**src/rtl/operand_collector_if.sv**
```systemverilog
// Put/bundle handshake bundle for the operand collector.
// The producer drives the master modport and the collector uses the slave modport.
interface operand_collector_if #(
  parameter int unsigned W = 8,
  parameter int unsigned N = 3
);
  localparam int unsigned CW = $clog2(N + 1);

  logic              put_valid;
  logic [W-1:0]      put_data;
  logic              put_ready;
  logic [CW-1:0]     need;
  logic              flush;
  logic              bundle_valid;
  logic              bundle_ack;
  logic [N*W-1:0]    operands;
  logic [CW-1:0]     fill_count;
  logic              done_pulse;
  logic              cfg_err;

  modport master (
    output put_valid, put_data, need, flush, bundle_ack,
    input  put_ready, bundle_valid, operands, fill_count, done_pulse, cfg_err
  );

  modport slave (
    input  put_valid, put_data, need, flush, bundle_ack,
    output put_ready, bundle_valid, operands, fill_count, done_pulse, cfg_err
  );
endinterface

```
**src/rtl/operand_collector.sv**
```systemverilog
// Collects put words into an N-slot operand bundle.
// The bundle is offered under a valid/ack handshake, and a done pulse follows each consumed bundle.
module operand_collector #(
  parameter int unsigned W = 8,
  parameter int unsigned N = 3
) (
  input  logic               clk,
  input  logic               reset,
  operand_collector_if.slave bus
);
  localparam int unsigned CW = $clog2(N + 1);

  typedef enum logic [1:0] {IDLE, FILL, HOLD} state_t;

  state_t         state;
  logic [N*W-1:0] opsQ;
  logic [CW-1:0]  fillQ;
  logic [CW-1:0]  needQ;
  logic           doneQ;
  logic           errQ;
  logic           needLegal;

  assign needLegal = (bus.need >= CW'(1)) && (bus.need <= CW'(N));

  // The bundle stays in slots that are zeroed on every exit path.
  // As a result, slots at or beyond need_q always read 0.
  always_ff @(posedge clk or negedge reset) begin
    if (!reset) begin
      state <= IDLE;
      opsQ  <= '0;
      fillQ <= '0;
      needQ <= '0;
      doneQ <= 1'b0;
      errQ  <= 1'b0;
    end else begin
      doneQ <= 1'b0;
      errQ  <= 1'b0;
      if (bus.flush) begin
        state <= IDLE;
        opsQ  <= '0;
        fillQ <= '0;
        needQ <= '0;
      end else begin
        case (state)
          IDLE: begin
            if (bus.put_valid) begin
              opsQ[W-1:0] <= bus.put_data;
              fillQ       <= CW'(1);
              if (needLegal) begin
                needQ <= bus.need;
                state <= (bus.need == CW'(1)) ? HOLD : FILL;
              end else begin
                needQ <= CW'(N);
                errQ  <= 1'b1;
                state <= (N == 1) ? HOLD : FILL;
              end
            end
          end
          FILL: begin
            if (bus.put_valid) begin
              opsQ[int'(fillQ)*W +: W] <= bus.put_data;
              fillQ <= fillQ + CW'(1);
              if (fillQ + CW'(1) == needQ) state <= HOLD;
            end
          end
          HOLD: begin
            if (bus.bundle_ack) begin
              state <= IDLE;
              opsQ  <= '0;
              fillQ <= '0;
              needQ <= '0;
              doneQ <= 1'b1;
            end
          end
          default: state <= IDLE;
        endcase
      end
    end
  end

  // Ready is gated by reset so the collector refuses words while held in reset.
  assign bus.put_ready    = reset & (state != HOLD) & ~bus.flush;
  assign bus.bundle_valid = (state == HOLD);
  assign bus.operands     = opsQ;
  assign bus.fill_count   = fillQ;
  assign bus.done_pulse   = doneQ;
  assign bus.cfg_err      = errQ;
endmodule
```
**src/flat_wrapper.sv**
```systemverilog
// flat-port wrapper written by rule: the top's interface ports become plain ports
module operand_collector_flat 
#(
  parameter int unsigned W = 8,
  parameter int unsigned N = 3
)
  (clk, reset, bus_put_valid, bus_put_data, bus_need, bus_flush, bus_bundle_ack, bus_put_ready, bus_bundle_valid, bus_operands, bus_fill_count, bus_done_pulse, bus_cfg_err);
  operand_collector_if #(.W(W), .N(N)) bus_i ();
  input  logic clk;
  input  logic reset;
  input wire logic [$bits(bus_i.put_valid)-1:0] bus_put_valid;
  input wire logic [$bits(bus_i.put_data)-1:0] bus_put_data;
  input wire logic [$bits(bus_i.need)-1:0] bus_need;
  input wire logic [$bits(bus_i.flush)-1:0] bus_flush;
  input wire logic [$bits(bus_i.bundle_ack)-1:0] bus_bundle_ack;
  output wire logic [$bits(bus_i.put_ready)-1:0] bus_put_ready;
  output wire logic [$bits(bus_i.bundle_valid)-1:0] bus_bundle_valid;
  output wire logic [$bits(bus_i.operands)-1:0] bus_operands;
  output wire logic [$bits(bus_i.fill_count)-1:0] bus_fill_count;
  output wire logic [$bits(bus_i.done_pulse)-1:0] bus_done_pulse;
  output wire logic [$bits(bus_i.cfg_err)-1:0] bus_cfg_err;
  assign bus_i.put_valid = bus_put_valid;
  assign bus_i.put_data = bus_put_data;
  assign bus_i.need = bus_need;
  assign bus_i.flush = bus_flush;
  assign bus_i.bundle_ack = bus_bundle_ack;
  assign bus_put_ready = bus_i.put_ready;
  assign bus_bundle_valid = bus_i.bundle_valid;
  assign bus_operands = bus_i.operands;
  assign bus_fill_count = bus_i.fill_count;
  assign bus_done_pulse = bus_i.done_pulse;
  assign bus_cfg_err = bus_i.cfg_err;
  operand_collector #(.W(W), .N(N)) u_core (.clk(clk), .reset(reset), .bus(bus_i));
endmodule
```
**config.mk**
```make
export PLATFORM = ihp-sg13g2
export DESIGN_NAME = operand_collector_flat
export DESIGN_NICKNAME = d
export VERILOG_FILES = /design/src/rtl/operand_collector_if.sv /design/src/rtl/operand_collector.sv /design/src/flat_wrapper.sv
export SDC_FILE = /design/constraint.sdc
export NUM_CORES = 1
export LEC_CHECK = 0
export ABC_AREA = 1
export BUFFER_PORTS_ARGS = -buffer_cell sg13g2_buf_2
export CAP_MARGIN = 10
export CORE_MARGIN = 35
export CORE_UTILIZATION = 48
export DETAILED_ROUTE_END_ITERATION = 6
export GPL_TIMING_DRIVEN = 0
export PLACE_DENSITY = 0.74
export SYNTH_ARGS = -nofsm -noshare
export SYNTH_HDL_FRONTEND = slang
export SYNTH_SLANG_ARGS = --single-unit
```
**constraint.sdc**
```tcl
create_clock -name clk -period 2 [get_ports clk]
set_input_delay 0.4 -clock clk [delete_from_list [all_inputs] [get_ports clk]]
set_output_delay 0.4 -clock clk [all_outputs]
set_load 0.05 [all_outputs]
```
==> flow_summary_export.csv, run 1 <==
group,metric,value,unit
status,status,"finished, final reports clean",
route,via_per_inst,5.46,
die,io_pins,45,
cells_and_area,final_cell_count_no_fill,274,
cts,post_cts_resize_count,0,
cts,clockRootBuffer,"buf_4",
die,taps,0,
cells_and_area,syn2layout_area_growth,20.2,%
timing,finalSetupViolCount,0,
power_and_ir_drop,vdd_drop_max,8.39,mV
critical_path,rr_startpoint,"u_core.state[0]",
route,initialDrtViolationCount,70,
critical_path,startpoint,"reset",
die,fp-row-count,20,
critical_path,rr_endpoint,"u_core.bus.operands[21]",
grt,antenna_found_initial,0,
power_and_ir_drop,p_leak,0.165,µW
cts,clk_latency,0.23,ns
critical_path,cp.required,1.60,ns
die,coreArea,5950,µm²
cells_and_area,antenna_cells,0,
timing,clock.fmax,636,MHz
placement,dp_cells,265,
placement,io_buffers,44,
cells_and_area,final_nets,291,
hold_path,hold_start,"u_core.bus.operands[16]",
power_and_ir_drop,power.density,683,nW/µm²
critical_path,r2r_cells,8,
grt,grt_pass1_wl,10100,µm
power_and_ir_drop,power,2450,µW
critical_path,worstSetupEndpoint,"bus_put_ready",
power_and_ir_drop,p_seq_share,49.9,%
route,detail-route-antenna-nets,0,
cells_and_area,final_cell_mix,"nand2_1 (73), buf_2 (45), dfrbpq_1 (32)",
critical_path,worstPathArrival,1.17,ns
placement,hpwl,5640,µm
cts,cts.sinks,32,
cells_and_area,utilization,60.3,%
critical_path,cp-end-kind,"primary output",
cts,cts_setup_buffers,0,
timing,tightest_slew,0.308,ns
yosys,synth_seq_cells,32,
route,first_pass_iters,4,
yosys,ys_seq_area_share,52.5,%
critical_path,start_kind,"input port",
route,drt-wirelength-per-cell,25.0,µm
power_and_ir_drop,power.share.clock,12.5,%
die,die-area,22200,µm²
yosys,synth_warnings,1,
timing,tns,0,ns
cells_and_area,fillers,334,
yosys,postSynthAreaPerCell,14.2,µm²
critical_path,path_max_fanout,8,
power_and_ir_drop,internal-power,1560,µW
critical_path,r2r_setup_slack,0.65,ns
power_and_ir_drop,p_comb_share,37.5,%
yosys,synthesis.nets,226,
cts,postCtsHoldBufs,0,
grt,grt_max_degree,9,
die,start_util,50.2,%
cts,cts_buffers,9,
cells_and_area,drive_gt1_share,24.1,%
cts,htree_num_levels,3,
route,drc_errors,0,
timing,slew-limit-headroom,87.7,%
timing,hold_slack,0.285,ns
cts,clk_pin_slew_worst_paths,0.03,ns
cts,tritoncts,"built",
timing,grt_setup_unrepaired,"no",
flow_run,maxCapViolations,0,
yosys,ys_types,19,
grt,grt_pass1_vias,1545,
cts,clockBufferDepth,2,
grt,grt_usage,4.23,%
route,vias,1497,
yosys,synthCells,211,
yosys,netlist_area,2990,µm²
timing,hold_viol_final,0,
timing,fin_crit,1.57,ns
grt,grt_remaining_overflow,0,
power_and_ir_drop,p_sw,890,µW
route,routed_wirelength,6850,µm
critical_path,critPathKind,"input port to primary output",
hold_path,hold_path.class,"register to register",
placement,place_congestion,0.500,
die,die_y,149,µm
timing,skew,0.00633,ns
timing,slew_violations,0,
power_and_ir_drop,p_sw_share,36.3,%
timing,period_share,78.6,%
die,die_w,149,µm
cells_and_area,layout_commonest_cell,"nand2_1",
timing,drv_fanout,0,
==> power by group through the flow <==
| stage | Clock, µW | Combinational [µW] | Sequential [µW] |
|---|---|---|---|
| 4_1_cts | 314 | 939 | 1230 |
| 2_1_floorplan | 0 | 395 | 1480 |
| 3_3_place_gp | 0 | 900 | 1230 |
| 3_5_place_dp | 0 | 935 | 1240 |
| 5_1_grt | 335 | 1000 | 1240 |
| 6_report | 308 | 920 | 1220 |
==> cell type report <==
| cell class | instances | area [µm²] | area share, % |
|---|---|---|---|
| inverters | 27 | 161 | 4.50 |
| multi-input cells | 148 | 1210 | 33.8 |
| plain buffers | 4 | 47.2 | 1.31 |
| clock buffers | 9 | 131 | 3.64 |
| repair buffers | 54 | 472 | 13.1 |
| flip-flops and latches | 32 | 1570 | 43.7 |
==> per-layer routing <==
| metal | track usage (%) | wire length [µm] | part of all wire, % | up-vias |
|---|---|---|---|---|
| Metal1 | - | - | - | 814 |
| Metal2 | 10.3 | 3770 | 55 | 664 |
| Metal3 | 6.93 | 2990 | 44 | 19 |
| Metal4 | 0 | 91 | 1.3 | 0 |
| Metal5 | 0 | 0 | 0 | - |
==> logic make-up (layout without fill, tap and decap cells) <==
| group | after synthesis | count (layout) | synth area share (%) |
|---|---|---|---|
| and+or+nand+nor | 130 | 130 | 34.7 |
| buffers and inverters | 31 | 94 | 6.98 |
| AOI/OAI and AO/OA | 16 | 16 | 4.86 |
| xor gates and xnor gates | 2 | 2 | 0.971 |
| DFF | 32 | 32 | 52.5 |
==> metrics by stage <==
stage,area (µm²),setup slack (ns)
floorplan,2990,0.601
finish,3590,0.427
global placement,3390,0.475
CTS,3590,0.393
detailed placement,3460,0.296
global route,3590,0.317
==> registers in the layout (all words and copies together) (netlist names) <==
register,count
u_core.bus.cfg_err,1
u_core.bus.done_pulse,1
u_core.state,2
u_core.needQ,2
u_core.bus.fill_count,2
u_core.bus.operands,24
==> worst max-delay path: stages <==
cell	delay, ns
buf_2	0.07
buf_1	0.16
buf_1	0.24
nor2b_1	0.15
buf_2	0.15
==> synthesized netlist by cell type <==
| cell | number | area, µm² |
|---|---|---|
| a21oi_1 | 3 | 27.2 |
| buf_1 | 2 | 14.5 |
| buf_2 | 1 | 9.07 |
| buf_8 | 1 | 23.6 |
| dfrbpq_1 | 32 | 1570 |
| inv_1 | 23 | 125 |
| inv_2 | 2 | 14.5 |
| inv_4 | 2 | 21.8 |
| nand2_1 | 73 | 530 |
| nand2_2 | 3 | 32.7 |
| nand3_1 | 30 | 272 |
| nor2_1 | 15 | 109 |
| nor2_2 | 3 | 32.7 |
| nor2b_1 | 1 | 9.07 |
| nor3_1 | 4 | 36.3 |
| nor3_2 | 1 | 16.3 |
| o21ai_1 | 13 | 118 |
| xnor2_1 | 1 | 14.5 |
| xor2_1 | 1 | 14.5 |
==> how the worst min path moves through the flow <==
stage | endpoint | slack (ns) | cells past startpoint
floorplan | u_core.needQ[0] | 0.28 | 2
global placement | u_core.bus.operands[9] | 0.28 | 2
detailed placement | u_core.bus.operands[16] | 0.28 | 2
CTS | u_core.bus.operands[16] | 0.29 | 2
global route | u_core.bus.cfg_err | 0.29 | 2
finish | u_core.bus.operands[16] | 0.28 | 2
Note: power is estimated with default switching activity, not from simulation.
==> inputs of run 2 (changes only) <==
==> constraint.sdc (replaced) <==
create_clock -name clk -period 1.5 [get_ports clk]
set_input_delay 0.3 -clock clk [delete_from_list [all_inputs] [get_ports clk]]
set_output_delay 0.3 -clock clk [all_outputs]
set_load 0.05 [all_outputs]
==> run 2 against run 1 <==
Die area did not move. Core utilization rose by 0.37 points. Sequential cell count did not move. Final cell count rose by 0.73%. Critical path type is now input port to register. Largest cell class unchanged. Highest routed layer unchanged.
==> flow_summary_export.csv, run 2 (synthesis results as in run 1) <==
group,metric,value,unit
timing,hold_viol_final,0,
cells_and_area,largest_register_ffs,24,
critical_path,cp_slowest_cell,"buf_1",
cells_and_area,drive_gt1_share,24.3,%
flow_run,maxCapViolations,0,
status,status,"finished, final reports clean",
placement,place_congestion,0.500,
route,drc_errors,0,
critical_path,worstPathArrival,1.51,ns
grt,grt_pass1_wl,10100,µm
route,via_per_inst,5.43,
critical_path,startpoint,"bus_flush",
timing,slew-limit-headroom,87.8,%
critical_path,worstSetupEndpoint,"u_core.bus.operands[23]",
grt,antenna_found_initial,0,
cells_and_area,final_cell_area,3610,µm²
power_and_ir_drop,p_sw,1190,µW
critical_path,r2r_setup_slack,0.18,ns
placement,place_area,3460,µm²
die,die_w,149,µm
critical_path,cp.required,1.60,ns
hold_path,hold_path.class,"input port to register",
critical_path,crit_chain,"buf_2 -> inv_2 -> buf_1 -> nand3_1 -> inv_1 -> nor3_2 -> buf_1 -> buf_8 -> buf_1 -> nand3_1 -> nand2_1",
cells_and_area,syn2layout_area_growth,20.9,%
timing,slew_violations,0,
power_and_ir_drop,internal-power,2090,µW
timing,finalSetupViolCount,0,
critical_path,crit_path_max_incr_delay,0.21,ns
grt,grt_remaining_overflow,0,
critical_path,cp_num_buf_inv,7,
critical_path,critPathKind,"input port to register",
timing,tightest_slew,0.305,ns
grt,grt_pass1_vias,1545,
placement,io_buffers,44,
power_and_ir_drop,power.share.clock,12.5,%
critical_path,path_max_fanout,8,
critical_path,cp_top_family,"buffers and inverters",
critical_path,start_kind,"input port",
power_and_ir_drop,p_comb_share,37.7,%
grt,grt_usage,4.23,%
cts,clockBufferDepth,2,
die,start_util,50.2,%
hold_path,hold_start,"bus_need[1]",
cts,htree_num_levels,3,
critical_path,rr_startpoint,"u_core.state[1]",
timing,period_share,93.8,%
power_and_ir_drop,p_seq_share,49.8,%
grt,grt_max_degree,9,
critical_path,cp.depth,11,
cells_and_area,fillers,333,
cells_and_area,layout_commonest_cell,"nand2_1",
critical_path,r2r_cells,11,
power_and_ir_drop,power.density,908,nW/µm²
timing,setup_slack,0.0932,ns
cells_and_area,final_nets,293,
route,wl_metal2,3790,µm
cts,clk_pin_slew_worst_paths,0.04,ns
timing,grt_setup_unrepaired,"no",
route,first_pass_iters,4,
power_and_ir_drop,p_leak,0.163,µW
route,detail-route-antenna-nets,0,
die,fp-row-count,20,
cells_and_area,final_cell_mix,"nand2_1 (73), buf_2 (44), dfrbpq_1 (31)",
route,drt-wirelength-per-cell,24.9,µm
timing,skew,0.00631,ns
route,route.metal3.wl,3000,µm
die,io_pins,45,
route,routed_wirelength,6880,µm
die,taps,0,
cells_and_area,antenna_cells,0,
cts,clk_latency,0.23,ns
route,wl_metal4,92,µm
timing,clock.fmax,711,MHz
placement,hpwl,5640,µm
critical_path,cp_common_cell,"buf_1",
route,top_layer_used,"Metal4",
placement,pre_cts_slack,-0.104,ns
route,initialDrtViolationCount,70,
cts,tritoncts,"built",
power_and_ir_drop,p_sw_share,36.3,%
timing,fin_crit,1.41,ns
cts,cts.sinks,32,
die,die_y,149,µm
critical_path,cp-end-kind,"register",
cts,cts_buffers,9,
route,vias,1500,
die,die-area,22200,µm²
die,coreArea,5950,µm²
power_and_ir_drop,vdd_drop_max,11.3,mV
critical_path,rr_endpoint,"u_core.bus.operands[23]",
cts,clockRootBuffer,"buf_4",
timing,drv_fanout,0,
==> run 2: changes by cell type in the layout (fill, tap and decap cells not counted), sizes merged <==
cell / before / now
buf: 67 / 69
==> run 2: power by group through the flow <==
stage,clock [µW],sequential (µW),combinational (µW)
after global placement,0,1640,1200
final,410,1630,1230
after global routing,446,1650,1340
after detailed placement,0,1650,1250
after CTS,419,1630,1250
after floorplan,0,1970,527
==> run 2: worst register-to-register path: stages, from the launching register on <==
cell and delay (ns):
dfrbpq_1 0.21, inv_4 0.04, nor2_2 0.09, nor2_2 0.07, inv_2 0.04, nor2_2 0.03, nor3_2 0.09, buf_1 0.21
buf_8 0.13, buf_1 0.14, nand3_1 0.11, nand2_1 0.05
==> run 2: worst min-delay path by stage <==
stage / endpoint / slack (ns) / depth (start not counted)
floorplan: u_core.needQ[0] / 0.28 / 2
global placement: u_core.bus.operands[9] / 0.28 / 2
detailed placement: u_core.bus.operands[16] / 0.28 / 2
CTS: u_core.bus.cfg_err / 0.20 / 2
global route: u_core.bus.cfg_err / 0.19 / 2
finish: u_core.bus.cfg_err / 0.21 / 2
==> run 2: stage by stage <==
step / power, µW / setup TNS (ns) / utilization [%] / hold WS, ns / std cells
floorplan: 2490 / 0 / - / 0.285 / 211
global placement: 2840 / 0 / 56.9 / 0.276 / 255
detailed placement: 2900 / -1.06 / 58.1 / 0.279 / 265
CTS: 3300 / 0 / 60.3 / 0.198 / 274
global route: 3440 / 0 / 60.7 / 0.188 / 276
finish: 3280 / 0 / 60.7 / 0.209 / 276
==> run 2: routing by layer <==
metal	track usage, %	vias to the layer above
Metal4	0	0
Metal2	10.3	661
Metal1	-	818
Metal5	0	-
Metal3	6.93	21
==> run 2: cell type report <==
type                       instances  area, µm²  area share (%)
inverter                          27        161            4.47
timing repair buffer              56        492            13.6
multi-input combinational        148       1210            33.6
buffer                             4       47.2            1.31
clock buffer                       9        131            3.62
sequential                        32       1570            43.4
==> run 2: repair_timing <==
action	in CTS	in global routing
setup endpoints to repair	0	1
hold buffers	0	0
setup buffers	0	2
resized for setup	0	2
==> inputs of run 3 (changes only) <==
--- a/config.mk
+++ b/config.mk
@@ -5,14 +5,14 @@
 export SDC_FILE = /design/constraint.sdc
 export NUM_CORES = 1
 export LEC_CHECK = 0
-export ABC_AREA = 1
+export ABC_AREA = 0
 export BUFFER_PORTS_ARGS = -buffer_cell sg13g2_buf_2
 export CAP_MARGIN = 10
 export CORE_MARGIN = 35
 export CORE_UTILIZATION = 48
 export DETAILED_ROUTE_END_ITERATION = 6
 export GPL_TIMING_DRIVEN = 0
-export PLACE_DENSITY = 0.74
+export PLACE_DENSITY = 0.75
 export SYNTH_ARGS = -nofsm -noshare
 export SYNTH_HDL_FRONTEND = slang
 export SYNTH_SLANG_ARGS = --single-unit
==> run 3 against run 2 <==
Critical path type is now register to primary output. Largest cell class unchanged. Clock power hardly changed. Setup slack better by 0.095 ns. Sequential share of layout area is 4.6 points higher.
==> flow_summary_export.csv, run 3 <==
group,metric,value,unit
timing,finalSetupViolCount,0,
critical_path,r2r_setup_slack,0.46,ns
timing,grt_setup_unrepaired,"no",
route,vias,1207,
cells_and_area,largest_register_ffs,24,
critical_path,r2r_cells,5,
route,route.metal3.wl,3000,µm
grt,grt_remaining_overflow,0,
cts,clk_pin_slew_worst_paths,0.04,ns
timing,tns,0,ns
placement,pre_cts_slack,0.324,ns
grt,grt_pass1_wl,8940,µm
cts,postCtsHoldBufs,0,
status,status,"finished, final reports clean",
grt,antenna_found_initial,0,
yosys,postSynthAreaPerCell,17.4,µm²
timing,setup_slack,0.188,ns
critical_path,cp-end-kind,"primary output",
cells_and_area,final_cell_mix,"buf_2 (44), dfrbpq_1 (32), inv_1 (22)",
hold_path,hold_end,"u_core.bus.operands[5]",
yosys,ys_seq_area_share,58.4,%
critical_path,cp.required,1.20,ns
critical_path,worstPathArrival,1.01,ns
critical_path,rr_endpoint,"u_core.bus.operands[23]",
cts,cts.sinks,32,
yosys,synth_area_leaders,"dfrbpq_1 (58%), o21ai_1 (6.8%), a21o_1 (5.2%)",
placement,place_congestion,0.525,
critical_path,path_max_fanout,8,
yosys,synth.most_common_cell,"dfrbpq_1",
yosys,synthCells,154,
cts,tritoncts,"built",
yosys,netlist_area,2680,µm²
route,routed_wirelength,6000,µm
route,wl_metal4,31,µm
hold_path,hold_depth,3,
placement,place_area,3130,µm²
timing,tightest_slew,0.235,ns
route,wl_metal2,2970,µm
timing,skew,0.00491,ns
route,detail-route-antenna-nets,0,
route,first_pass_iters,4,
route,drc_errors,0,
power_and_ir_drop,power.density,570,nW/µm²
cts,cts_buffers,9,
die,fp-row-count,19,
flow_run,maxCapViolations,0,
route,via_per_inst,5.64,
yosys,synth_common_cells,"dfrbpq_1 (32), inv_1 (22), o21ai_1 (20)",
timing,hold_viol_final,0,
power_and_ir_drop,power,1860,µW
power_and_ir_drop,p_leak,0.148,µW
timing,clock.fmax,762,MHz
die,io_pins,45,
hold_path,hold_start,"bus_put_data[5]",
cts,clockRootBuffer,"buf_4",
yosys,ys_types,26,
die,start_util,50.2,%
critical_path,start_kind,"register",
cells_and_area,final_nets,231,
cells_and_area,syn2layout_area_growth,21.6,%
timing,period_share,87.5,%
yosys,synthFlopType,"dfrbpq_1",
cts,cts_setup_buffers,0,
cts,htree_num_levels,3,
route,drt-wirelength-per-cell,28.1,µm
timing,drv_fanout,0,
die,die_y,145,µm
timing,slew-limit-headroom,90.6,%
cts,clockBufferDepth,2,
yosys,synth_top_cell_area_share,58.4,%
cts,clk_latency,0.22,ns
grt,grt_pass1_vias,1286,
die,taps,0,
yosys,synthesis.nets,169,
cells_and_area,layout_commonest_cell,"buf_2",
cells_and_area,antenna_cells,0,
die,coreArea,5340,µm²
power_and_ir_drop,vdd_drop_max,4.78,mV
cells_and_area,drive_gt1_share,29.0,%
cts,post_cts_resize_count,0,
yosys,synth_top_area_cell,"dfrbpq_1",
die,die_w,145,µm
route,top_layer_used,"Metal4",
critical_path,rr_startpoint,"u_core.state[0]",
timing,slew_violations,0,
hold_path,hold_path.class,"input port to register",
die,die-area,21000,µm²
grt,grt_usage,3.92,%
yosys,synth_seq_cells,32,
grt,grt_max_degree,9,
route,initialDrtViolationCount,49,
placement,hpwl,4940,µm
critical_path,critPathKind,"register to primary output",
timing,hold_slack,0.254,ns
placement,io_buffers,44,
cells_and_area,final_cell_area,3260,µm²
yosys,synth_warnings,1,
timing,fin_crit,1.31,ns
[run 3: cell types whose count changed in the layout (fill, tap and decap cells not counted), moves of 3 or more]
cell      change
nor2_1        -9
nand3_1      -30
a21o_1       +11
o21ai_1       +7
buf_1         -6
nand2b_1      +5
nand2_2       -3
nor2_2        -3
nand2_1      -55
and2_1       +12
[run 3: per-stage QoR]
stage	cells	util [%]
3_5_place_dp	205	58.6
3_3_place_gp	198	57.7
2_1_floorplan	154	-
6_report	214	61.1
5_1_grt	214	61.1
4_1_cts	214	61.1
[run 3: power breakdown]
part / switching (µW) / internal [µW]
clock: 193 / 219
sequential: 22.3 / 1210
combinational: 143 / 77.5
[run 3: critical path, cell delays in order, from the launching register on]
cell and delay (ns):
dfrbpq_1 0.24, nor2b_2 0.13, nor2_1 0.15, and2_1 0.13, buf_2 0.15
[run 3: worst max path at each step]
stage | startpoint | endpoint | cells past startpoint
after floorplan | u_core.state[1] | bus_put_ready | 3
after global placement | reset | bus_put_ready | 3
after detailed placement | reset | bus_put_ready | 4
after CTS | u_core.state[1] | bus_put_ready | 4
after global routing | u_core.state[1] | bus_put_ready | 4
final | u_core.state[1] | bus_put_ready | 4
[run 3: routing by layer]
metal | global-route usage, % | up-vias
Metal5 | 0 | -
Metal4 | 0 | 0
Metal3 | 7.02 | 12
Metal2 | 8.82 | 549
Metal1 | - | 646
[run 3: cells by family after synthesis]
group	after synthesis	synth area share, %
AND/OR/NAND/NOR	58	19.9
flip-flops	32	58.4
buffers and inverters	24	5.27
XOR/XNOR	1	0.541
AO/OA/AOI/OAI	37	14.5
multiplexers	2	1.35
[run 3: cell type report]
type,count,area (µm²)
repair buffers,51,450
flip-flops and latches,32,1570
fillers,275,2080
multi-input cells,98,974
inverters,22,120
plain buffers,2,21.8
clock buffers,9,131
